--- src/rtl/elevator_sim_ctrl.sv ---
// SCAN-scheduled elevator car core: floor requests in, tick-paced moves and door cycles out.
// Define ESTOP_EN to add the estop input, which freezes motion and reports IDLE while held.
module elevator_sim_ctrl #(
    parameter int NUM_FLOORS  = 8,
    parameter int FLOOR_TICKS = 30,
    parameter int DOOR_TICKS  = 60
) (
    input  logic                  clk,
    input  logic                  n_rst,
    input  logic                  tick,
    input  logic                  req_valid,
    input  logic [3:0]            req_floor,
`ifdef ESTOP_EN
    input  logic                  estop,
`endif
    output logic [7:0]            destination,
    output logic [1:0]            sim_state,
    output logic [NUM_FLOORS-1:0] pending_floors
);

    localparam logic [1:0] S_IDLE  = 2'b00;
    localparam logic [1:0] S_UP    = 2'b01;
    localparam logic [1:0] S_DOWN  = 2'b10;
    localparam logic [1:0] S_DOORS = 2'b11;

    localparam int CMAX = (FLOOR_TICKS > DOOR_TICKS) ? FLOOR_TICKS : DOOR_TICKS;
    localparam int CW   = (CMAX > 1) ? $clog2(CMAX) : 1;
    localparam logic [CW-1:0] FT_LAST = CW'(FLOOR_TICKS - 1);
    localparam logic [CW-1:0] DT_LAST = CW'(DOOR_TICKS - 1);

    logic [1:0]            state_q, state_n;
    logic [3:0]            cur_q, cur_n;
    logic                  dir_q, dir_n;
    logic [CW-1:0]         cnt_q, cnt_n;
    logic [NUM_FLOORS-1:0] pending_q, pend_n;
    logic                  decide;
    logic                  hold;

`ifdef ESTOP_EN
    assign hold = estop;
`else
    assign hold = 1'b0;
`endif

    assign pending_floors = pending_q;

    function automatic logic bit_at(input logic [NUM_FLOORS-1:0] v, input logic [3:0] f);
        logic r;
        r = 1'b0;
        for (int i = 0; i < NUM_FLOORS; i++) begin
            if (int'(f) == i) r = v[i];
        end
        return r;
    endfunction

    function automatic logic any_above(input logic [NUM_FLOORS-1:0] v, input logic [3:0] f);
        logic r;
        r = 1'b0;
        for (int i = 0; i < NUM_FLOORS; i++) begin
            if (i > int'(f)) r = r | v[i];
        end
        return r;
    endfunction

    function automatic logic any_below(input logic [NUM_FLOORS-1:0] v, input logic [3:0] f);
        logic r;
        r = 1'b0;
        for (int i = 0; i < NUM_FLOORS; i++) begin
            if (i < int'(f)) r = r | v[i];
        end
        return r;
    endfunction

    // Nearest pending floor ahead of the car; stationary states point at the car itself.
    function automatic logic [3:0] target_of(input logic [1:0] st,
                                             input logic [NUM_FLOORS-1:0] v,
                                             input logic [3:0] f);
        logic [3:0] t;
        logic       found;
        t     = f;
        found = 1'b0;
        if (st == S_UP) begin
            for (int i = 0; i < NUM_FLOORS; i++) begin
                if (!found && v[i] && i > int'(f)) begin
                    t     = 4'(i);
                    found = 1'b1;
                end
            end
        end else if (st == S_DOWN) begin
            for (int i = 0; i < NUM_FLOORS; i++) begin
                if (v[i] && i < int'(f)) t = 4'(i);
            end
        end
        return t;
    endfunction

    always_comb begin
        pend_n  = pending_q;
        state_n = state_q;
        cur_n   = cur_q;
        dir_n   = dir_q;
        cnt_n   = cnt_q;
        decide  = 1'b0;

        for (int i = 0; i < NUM_FLOORS; i++) begin
            if (req_valid && int'(req_floor) == i &&
                !(state_q == S_DOORS && req_floor == cur_q)) pend_n[i] = 1'b1;
        end

        if (!hold) begin
            case (state_q)
                S_IDLE: decide = 1'b1;
                S_UP, S_DOWN: begin
                    if (tick) begin
                        if (cnt_q == FT_LAST) begin
                            cnt_n  = '0;
                            cur_n  = (state_q == S_UP) ? cur_q + 4'd1 : cur_q - 4'd1;
                            decide = 1'b1;
                        end else begin
                            cnt_n = cnt_q + CW'(1);
                        end
                    end
                end
                default: begin
                    if (tick) begin
                        if (cnt_q == DT_LAST) begin
                            cnt_n  = '0;
                            decide = 1'b1;
                        end else begin
                            cnt_n = cnt_q + CW'(1);
                        end
                    end
                end
            endcase

            // Serving the current floor also swallows a same-cycle request for it.
            if (decide) begin
                if (bit_at(pending_q, cur_n)) begin
                    state_n = S_DOORS;
                    for (int i = 0; i < NUM_FLOORS; i++) begin
                        if (int'(cur_n) == i) pend_n[i] = 1'b0;
                    end
                end else if (dir_q ? any_above(pending_q, cur_n) : any_below(pending_q, cur_n)) begin
                    state_n = dir_q ? S_UP : S_DOWN;
                end else if (dir_q ? any_below(pending_q, cur_n) : any_above(pending_q, cur_n)) begin
                    dir_n   = !dir_q;
                    state_n = dir_q ? S_DOWN : S_UP;
                end else begin
                    state_n = S_IDLE;
                end
                if (state_n != state_q) cnt_n = '0;
            end
        end
    end

    always_ff @(posedge clk or negedge n_rst) begin
        if (!n_rst) begin
            state_q     <= S_IDLE;
            cur_q       <= 4'd0;
            dir_q       <= 1'b1;
            cnt_q       <= '0;
            pending_q   <= '0;
            destination <= 8'h00;
            sim_state   <= S_IDLE;
        end else begin
            state_q     <= state_n;
            cur_q       <= cur_n;
            dir_q       <= dir_n;
            cnt_q       <= cnt_n;
            pending_q   <= pend_n;
            destination <= {target_of(state_n, pend_n, cur_n), cur_n};
            sim_state   <= hold ? S_IDLE : state_n;
        end
    end

endmodule
--- config.mk ---
export PLATFORM = ihp-sg13g2
export DESIGN_NAME = elevator_sim_ctrl
export DESIGN_NICKNAME = d
export VERILOG_FILES = /design/src/rtl/elevator_sim_ctrl.sv
export SDC_FILE = /design/constraint.sdc
export NUM_CORES = 1
export LEC_CHECK = 0
export ABC_AREA = 1
export BUFFER_PORTS_ARGS = -buffer_cell sg13g2_buf_4
export CAP_MARGIN = 25
export CORE_MARGIN = 20
export CORE_UTILIZATION = 60
export DETAILED_ROUTE_END_ITERATION = 8
export PLACE_DENSITY = 0.82
export SYNTH_ARGS = -nofsm -noshare
export SYNTH_HDL_FRONTEND = slang
export SYNTH_SLANG_ARGS = --single-unit
--- constraint.sdc ---
create_clock -name clk -period 2.9 [get_ports clk]
set_input_delay 0.145 -clock clk [delete_from_list [all_inputs] [get_ports clk]]
set_output_delay 0.145 -clock clk [all_outputs]
set_load 0.02 [all_outputs]
## Word-level counts from Yosys, hierarchy flattened

Index checks and enable logic that the tools add are counted.

| storage, ports and cells | value |
|---|---|
| register bits | 29 |
| input bits | 8 |
| output and inout bits | 18 |
| word-level logic and storage cells | 310 |

| operators by class | value |
|---|---|
| add/sub/neg operators | 3 |
| magnitude comparators | 15 |
| equality and inequality tests | 23 |
| multiplexer cells | 184 |
| bitwise logic cells | 28 |
| reduce and logical (&&, ||, !) cells | 51 |

Operators by type and width:

| cell | number |
|---|---|
| 1-bit two-way mux | 146 |
| 4-bit two-way mux | 21 |
| 1-bit logical AND | 38 |
| 6-bit two-way mux | 6 |
| 4-bit equality test (second input constant) | 8 |
| 1-bit bitwise OR | 26 |
| 4-bit by 3-bit equality test with 1-bit output (second input constant) | 4 |
| 3-bit by 4-bit > comparator with 1-bit output (first input constant) | 4 |
| 3-bit by 4-bit < comparator with 1-bit output (first input constant) | 4 |
| 8-bit two-way mux | 2 |
| 2-bit two-way mux | 7 |
| 6-bit one-hot mux with 2 select lines | 1 |
| 4-bit by 2-bit equality test with 1-bit output (second input constant) | 2 |
| 2-bit by 4-bit > comparator with 1-bit output (first input constant) | 2 |
| 1-bit zero test | 8 |
| 4-bit zero test | 2 |
| 1-bit by 4-bit < comparator with 1-bit output (first input constant) | 2 |
| 2-bit by 4-bit < comparator with 1-bit output (first input constant) | 2 |
| 6-bit by 1-bit adder with 6-bit output (second input constant) | 1 |
| 2-bit equality test (second input constant) | 3 |
| 6-bit by 5-bit equality test with 1-bit output (second input constant) | 1 |
| 6-bit equality test (second input constant) | 1 |
| 4-bit by 1-bit adder with 4-bit output (second input constant) | 1 |
| 2-bit by 1-bit equality test with 1-bit output (second input constant) | 2 |
| other kinds (9) | 10 |

## Depth between registers and ports, before layout

Gate-level depths: netlist (run 1).

| depth | value |
|---|---|
| depth after elaboration | 122 |
| depth in mapped cells | 26 |
| gate-level depth less buffers | 26 |

## Worst setup path after synthesis (run 1)

No wires, ideal clock.

| path | value |
|---|---|
| kind | reg-to-reg |
| from | register state_q[0] |
| to | register cnt_q[0] |
| setup time | 0.124 ns |
| data arrival time | 2.070 ns |
| data required time | 2.776 ns |
| path slack | 0.706 ns |
| cell stages (with the launch flop) | 21 |
| path buffers | 1 |
| clock period less this slack | 2.194 ns |
| cells stage by stage | dfrbpq_1 > inv_1 > nor2_2 > nand2_1 > a21oi_1 > xnor2_1 > nand2_1 > nand2b_1 > buf_2 > nand3_1 > nor2_2 > nor2_1 > nand2_1 > nand4_1 > nand2_1 > nand3_1 > nand2_1 > nand2_1 > xnor2_1 > nand2_2 > a21oi_2 |

| between the ends | value |
|---|---|
| word-level cells in the longest chain between the ends | 53 |
| elaborated cells on any way between the ends | 180 |
| those cells by class | 15 x order compare; 10 x eq/ne; 126 x mux; 26 x bitwise; 3 x reduce/logical |

RTL lines:

| what | RTL line | source |
|---|---|---|
| start, declared | 31 | `logic [1:0] state_q, state_n;` |
| start signal, assigned | 166 | `state_q <= state_n;` |
| 2-bit by 1-bit equality test with 1-bit output | 111, 117 |  |
| 4-bit two-way mux | 117 | `cur_n = (state_q == S_UP) ? cur_q + 4'd1 : cur_q - 4'd1;` |
| 4-bit two-way mux | 115 | `if (cnt_q == FT_LAST) begin` |
| 4-bit two-way mux | 114 | `if (tick) begin` |
| 4-bit two-way mux (*) | 111 | `case (state_q)` |
| via cur_n[2] | 32 | `logic [3:0] cur_q, cur_n;` |
| 1-bit by 4-bit < comparator with 1-bit output | 69 | `if (i < int'(f)) r = r \| v[i];` |
| 1-bit two-way mux | 69 |  |
| (+39 left out) | - |  |
| 2-bit two-way mux | 145 | `end else if (dir_q ? any_below(pending_q, cur_n) : any_above(pending_q, cur_n)) begin` |
| 2-bit two-way mux | 143 | `end else if (dir_q ? any_above(pending_q, cur_n) : any_below(pending_q, cur_n)) begin` |
| 2-bit two-way mux (*) | 138 | `if (bit_at(pending_q, cur_n)) begin` |
| 2-bit two-way mux (*) | 137 | `if (decide) begin` |
| 2-bit inequality test (*) | 151 | `if (state_n != state_q) cnt_n = '0;` |
| 6-bit two-way mux (*) | 151 |  |
| 6-bit two-way mux (*) | 137 |  |
| via cnt_n[0] | 34 | `logic [CW-1:0] cnt_q, cnt_n;` |
| end signal, assigned | 169 | `cnt_q <= cnt_n;` |
| end, declared | 34 |  |

The timed path passes the listed nets; every way through them passes the cells marked *. The select of a mux whose other input is x is not followed.
A chain may end at the register's enable or synchronous reset.

## Worst setup path in the final report (run 1)

| path | value |
|---|---|
| from | register state_q[1] |
| to | register destination[7] |

| between the ends | value |
|---|---|
| elaborated cells on any way between the ends | 264 |
| those cells by class | 15 x order compare; 12 x eq/ne; 171 x mux; 26 x bitwise; 40 x reduce/logical |

RTL lines:

| what | RTL line | source |
|---|---|---|
| 2-bit by 1-bit equality test with 1-bit output | 111, 117 |  |
| 4-bit two-way mux | 117 |  |
| 4-bit two-way mux | 115 |  |
| 4-bit two-way mux | 114 |  |
| 4-bit two-way mux (*) | 111 |  |
| via cur_n[3] | 32 |  |
| 4-bit zero test | 51 | `if (int'(f) == i) r = v[i];` |
| 1-bit two-way mux (8 in series) | 51 |  |
| (+3 left out) | - |  |
| via pend_n[6] | 35 | `logic [NUM_FLOORS-1:0] pending_q, pend_n;` |
| 1-bit logical AND (2 in series) | 84 | `if (!found && v[i] && i > int'(f)) begin` |
| 1-bit two-way mux | 84 |  |
| 1-bit two-way mux | 82 | `if (st == S_UP) begin` |
| 1-bit zero test | 84 |  |
| 1-bit logical AND (2 in series) | 84 |  |
| 4-bit two-way mux | 84 |  |
| 4-bit two-way mux (*) | 82 |  |
| end signal, assigned | 171 | `destination <= {target_of(state_n, pend_n, cur_n), cur_n};` |
| end, declared | 16 | `output logic [7:0] destination,` |

Marks and branches as above.

==> metrics, run 1 <==
status=finished, final reports clean; Min-Delay Path Class=input pin to async pin; Fmax=~380 MHz; max-fanout violation count=0; CP startpoint kind=flip-flop; area grow syn2layout=12.6%; crit-path max cell delay=260 ps; CP endpoint kind=flip-flop; Worst Tran Pin Value=257 ps; Final GP Congestion=0.488; crit-path leading delay family=simple AND/OR/NAND/NOR gates; DR pass1 iterations=4; Die ar.=roughly 14000 µm²; die height=about 120 µm; Fin. Hold Viols=0; Final period util=0.910; clock skew=roughly 12 ps; wire length per cell=20.8 µm; combinational power share=0.582; Reg power frac=0.347; max cap viols=0; n_diodes=0; initial DRC count=162; Final Max Tran Viols=0; Synth top area share=0.318; post-synthesis sequential area ratio=0.318; number of buffers created by CTS=5; internal power=1.12 mW; Gate Count Post-Synth=between 300 and 400; gr usage total=0.0779; Max FO, Critical Path=6; Initial Util=0.639; clock share of power=0.071; nets=roughly 380; clock buffer depth=2; syn nets=339; clock slew at the register clock pins of the worst setup and hold paths=about 60 ps; LEAKAGE=approximately 130 nW; FF-to-FF Start=state_q[1]; DRC viols=0; clk sink count=25; Mapped Area=between 3000 and 4000 µm²; crit-path cells=xnor2_1, nor3_2, nand3_1, nand3_1, nand2_2, nor3_2, nand2_1, o21ai_1, nor2_1, nand2_2, buf_1, nand3_1, nand2_1, inv_1, nand2_1, nand2b_1, o21ai_1, nand2_1, nor2_1; initial antenna violation count=0; dominant cell type by area after synthesis=dfrbpq_1; # setup viols final=0; most common cell in the netlist=nand2_1; DR vias/cell=5.93; post-synth cell types=29; relative slew slack=0.897; Vias=approximately 2200; largest net degree at the start of global routing=9; Buf+Inv Stages, Crit Path=2; H-tree depth=2; I/O Buffers=25; Min Clock Period, post-route=roughly 2600 ps; hpwl dp=6390 µm; CTS tree=built; Well Taps=0; Congestion Overflow GR=0; top cells by area, synth=dfrbpq_1, nand2_1, inv_1; Worst VDD drop=about 0.0058 V; Routed Antenna Nets=0; post-synthesis register bit count=25; unrepaired setup endpoints after global routing=false; worst reg2reg setup slack=260 ps; switching share of power=0.452; DRT Wirelength=7670 µm; Critical Path Most Common Cell=nand2_1; first-pass GRT wire length=between 10000 and 15000 µm; total net switching power=0.922 mW; Synth warnings=1; row count=20; Die X=about 120 µm; Root Driver=buf_4; Worst EP required=about 3000 ps; critical path class=flip-flop to flip-flop; worst skew pair latency=200 ps; CP max stage cell=dfrbpq_1; Top FF cell, synth=dfrbpq_1; vias in the first global route=roughly 2200; post-layout util=0.720; I/O Pins=26; Setup Buffers After CTS=0; share of layout cells above drive strength 1=0.209; R2R depth=19; syn avg cell area=between 10 and 15 µm²; setup_tns=0 ps; core area=~6000 µm²; synth cell count leaders=nand2_1, inv_1, nor2_1, dfrbpq_1, nand3_1; r2r endpoint=destination[7]; Pwr Density=approximately 470 nW/µm²; Worst EP arrival=between 2000 and 3000 ps
metrics by stage:
| step | std cells | setup slack [ps] | power (mW) | instance area [µm²] | hold slack [ps] |
|---|---|---|---|---|---|
| after global routing | 368 | 5.30 | 2.20 | 4340 | 122 |
| after detailed placement | 360 | 279 | 1.88 | 4240 | 310 |
| after global placement | 360 | 305 | 1.87 | 4240 | 298 |
| after floorplan | 331 | 706 | 1.57 | 3850 | 242 |
| final | 368 | 262 | 2.04 | 4340 | 137 |
| after CTS | 368 | 247 | 2.03 | 4330 | 135 |
power groups by stage:
stage	Clock, mW	Sequential, mW	Combinational (mW)
finish	0.144	0.707	1.19
global route	0.162	0.718	1.32
CTS	0.145	0.707	1.18
detailed placement	0	0.713	1.17
floorplan	0	0.728	0.838
global placement	0	0.709	1.16
metal layers:
layer   routed length [µm]  vias up  GRT usage
Metal5                   0        -          0
Metal4                 328        0    0.00201
Metal3                3490       58      0.127
Metal2                3850      968      0.190
Metal1                   -     1156          -
registers in the layout, summed over array words and instances, names as in the netlist:
signal,cells
pending_floors,8
cnt_q,6
destination,5
cur_q,3
state_q,2
dir_q,1
how the worst max path moves through the flow:
| stage | cells past startpoint | start | slack, ps | to |
|---|---|---|---|---|
| 4_1_cts | 21 | state_q[0] | 250 | destination[7] |
| 3_3_place_gp | 21 | state_q[0] | 300 | destination[7] |
| 3_5_place_dp | 21 | state_q[0] | 280 | destination[7] |
| 6_report | 19 | state_q[1] | 260 | destination[7] |
| 2_1_floorplan | 20 | state_q[0] | 710 | cnt_q[0] |
| 5_1_grt | 22 | state_q[0] | 5 | destination[6] |
final cells by class:
class / count / area [µm²]
multi-input combinational: 243 / 2270
fill: 315 / 1690
sequential: 25 / 1220
timing repair buffer: 31 / 406
inverter: 61 / 350
clock buffer: 5 / 72.6
clock inverter: 3 / 16.3
timing repair:
item | 4_1_cts | 5_1_grt
setup endpoints to repair | 0 | 10
resized for setup | 0 | 1
hold buffers | 0 | 0
placed cells by master (no fill, tap or decap), types with 2 or more instances in the layout:
| master | count |
|---|---|
| inv_4 | 2 |
| inv_1 | 58 |
| nor3_2 | 2 |
| nand3_1 | 24 |
| nand2b_2 | 2 |
| nand2b_1 | 8 |
| o21ai_1 | 19 |
| a21oi_2 | 10 |
| inv_2 | 4 |
| nand2_2 | 12 |
| nor2b_1 | 3 |
| nor2b_2 | 2 |
| nor2_1 | 30 |
| xnor2_1 | 9 |
| nand2_1 | 62 |
| nand4_1 | 2 |
| buf_4 | 30 |
| nor2_2 | 12 |
| nor4_1 | 2 |
| a22oi_1 | 8 |
| a21oi_1 | 18 |
| nor3_1 | 12 |
| and2_1 | 2 |
| dfrbpq_1 | 25 |
| buf_1 | 6 |
cells by family (layout without fill, tap and decap cells):
family / Yosys count / in the layout / synth area share
AOI/OAI and AO/OA: 57 / 57 / 0.154
buffers and inverters: 63 / 100 / 0.0952
xor gates and xnor gates: 10 / 10 / 0.0377
and+or+nand+nor: 176 / 176 / 0.395
DFF: 25 / 25 / 0.318
(Power assumes the default switching activity.)
==> inputs of run 2 (changes only) <==
Settings changed: HOLD_SLACK_MARGIN set to 0.15.
==> run 2 against run 1 <==
  * Critical path type unchanged
  * Sequential cell count did not move
  * Final cell count rose by 0.27%
  * Hold slack better by 140 ps
  * Critical path depth unchanged
  * Fmax up 0.86%
==> metrics, run 2 (synthesized netlist as in run 1, its figures left out) <==
status=finished, final reports clean (unchanged); largest net degree at the start of global routing=9 (unchanged); Min Clock Period, post-route=2610 ps (was 2640 ps); DR pass1 iterations=4 (unchanged); Worst Tran Pin Value=256 ps (was 257 ps); Placed Cells=360 (unchanged); die height=120 µm (unchanged); nets=376 (was 375); H-tree depth=2 (unchanged); initial DRC count=162 (unchanged); Die X=120 µm (unchanged); setup_tns=0 ps (unchanged); Fmax=382 MHz (was 379 MHz); Worst VDD drop=0.00580 V (was 0.00585 V); Metal2 Track Usage GR=0.190 (unchanged); Routed Antenna Nets=0 (unchanged); most common cell after layout, fill and taps aside=nand2_1 (unchanged); worst skew pair latency=200 ps (about the same); vias in the first global route=2203 (was 2197); Tot Pwr=2.04 mW (about the same); area grow syn2layout=13.0% (was 12.6%); most frequent cells in the layout=nand2_1, inv_1, nor2_1, buf_4, dfrbpq_1 (unchanged); I/O Pins=26 (unchanged); Root Driver=buf_4 (unchanged); share of layout cells above drive strength 1=0.209 (about the same); Hold WS=281 ps (was 137 ps); worst reg2reg setup slack=290 ps (was 260 ps); Setup Buffers After CTS=0 (unchanged); Min-Delay Path Class=input pin to flip-flop (was input pin to async pin); LEAKAGE=125 nW (was 126 nW); Worst EP required=2960 ps (about the same); I/O Buffers=25 (unchanged); Filler cells=314 (was 315); critical path class=flip-flop to flip-flop (unchanged); area of the multi-input gates=2270 µm² (unchanged); Initial Util=0.639 (unchanged); max cap viols=0 (unchanged); GRT Metal4 Usage=0.00201 (unchanged); Congestion Overflow GR=0 (unchanged); wire length per cell=20.8 µm (about the same); max FFs per register=8 (unchanged); Max FO, Critical Path=6 (unchanged); DRC viols=0 (unchanged); # setup viols final=0 (unchanged); hpwl dp=6390 µm (unchanged); relative slew slack=0.898 (was 0.897); row count=20 (unchanged); max-fanout violation count=0 (unchanged); Vias=2203 (was 2182); CTS tree=built (unchanged); number of buffers created by CTS=5 (unchanged); Final period util=0.902 (was 0.910); gr usage total=0.0779 (about the same); Pwr Density=468 nW/µm² (was 470 nW/µm²); Die ar.=14400 µm² (unchanged); GRT Metal3 Usage=0.127 (about the same); Well Taps=0 (unchanged); unrepaired setup endpoints after global routing=false (unchanged); clock skew=12.1 ps (was 11.6 ps); initial antenna violation count=0 (unchanged); DR vias/cell=5.97 (was 5.93); Finished Layout Cells=369 (was 368); CP endpoint kind=flip-flop (unchanged); clk sink count=25 (unchanged); Sequential cell area=1220 µm² (unchanged); clock buffer depth=2 (unchanged); GRT busiest layer=Metal2 (unchanged); core area=6020 µm² (unchanged); n_diodes=0 (unchanged); first-pass GRT wire length=12800 µm (was 12700 µm); clock slew at the register clock pins of the worst setup and hold paths=40 ps (was 60 ps); CP startpoint kind=flip-flop (unchanged); Worst EP arrival=2670 ps (was 2700 ps); DRT Wirelength=7690 µm (was 7670 µm); Final GP Congestion=0.488 (unchanged); Fin. Hold Viols=0 (unchanged); Final Max Tran Viols=0 (unchanged)
run 2: changes by cell type in the layout (fill, tap and decap cells not counted):
cell | previous run | this run
dlygate4sd3_1 | 0 | 1
run 2: area by class of cell:
cell class,instances,share of cell area
clock inverters,3,0.00375
inverters,61,0.0805
flip-flops and latches,25,0.281
clock buffers,5,0.0167
repair buffers,32,0.0971
multi-input cells,243,0.521
run 2: routing by layer:
metal   share of wire  vias to the layer above  routed length, µm
Metal5         0.0035                        -                 27
Metal4          0.049                        2                375
Metal3           0.45                       70               3460
Metal2           0.50                      977               3830
Metal1              -                     1154                  -
run 2: through the flow:
stage / cell area, µm² / setup WS, ps / util
2_1_floorplan: 3850 / 706 / -
6_report: 4350 / 285 / 0.723
5_1_grt: 4350 / 5.30 / 0.723
3_3_place_gp: 4240 / 305 / 0.704
3_5_place_dp: 4240 / 279 / 0.704
4_1_cts: 4350 / 247 / 0.722
run 2: where the power goes:
group          switching, mW  total [mW]  internal, mW
sequential            0.0857       0.708         0.623
clock                 0.0773       0.144        0.0669
combinational          0.758        1.19         0.428
total                  0.921        2.04          1.12
run 2: critical path, cell delays in order (launching register included):
cell	delay (ps)
dfrbpq_1	260
xnor2_1	170
nor3_2	210
nand3_1	180
nand3_1	80
nand2_2	100
nor3_2	130
nand2_1	200
o21ai_1	140
nor2_1	60
nand2_2	80
buf_1	160
nand3_1	90
nand2_1	80
inv_1	50
nand2_1	70
nand2b_1	100
o21ai_1	150
nand2_1	80
nor2_1	90
run 2: final timing paths:
path,startpoint,endpoint,depth (start not counted)
hold reg to reg,dir_q,dir_q,2
max in group asynchronous,n_rst,destination[4],5
setup reg to reg,state_q[1],destination[7],19
min in group asynchronous,n_rst,pending_floors[4],2
hold / removal,tick,cnt_q[1],5
setup / recovery,state_q[1],destination[7],19
run 2: what timing repair did:
action                                  in CTS  in global routing
hold buffers                                 1                  0
endpoints found under the setup margin       0                 10
resized for setup                            0                  1
endpoints found under the hold margin        5                  0
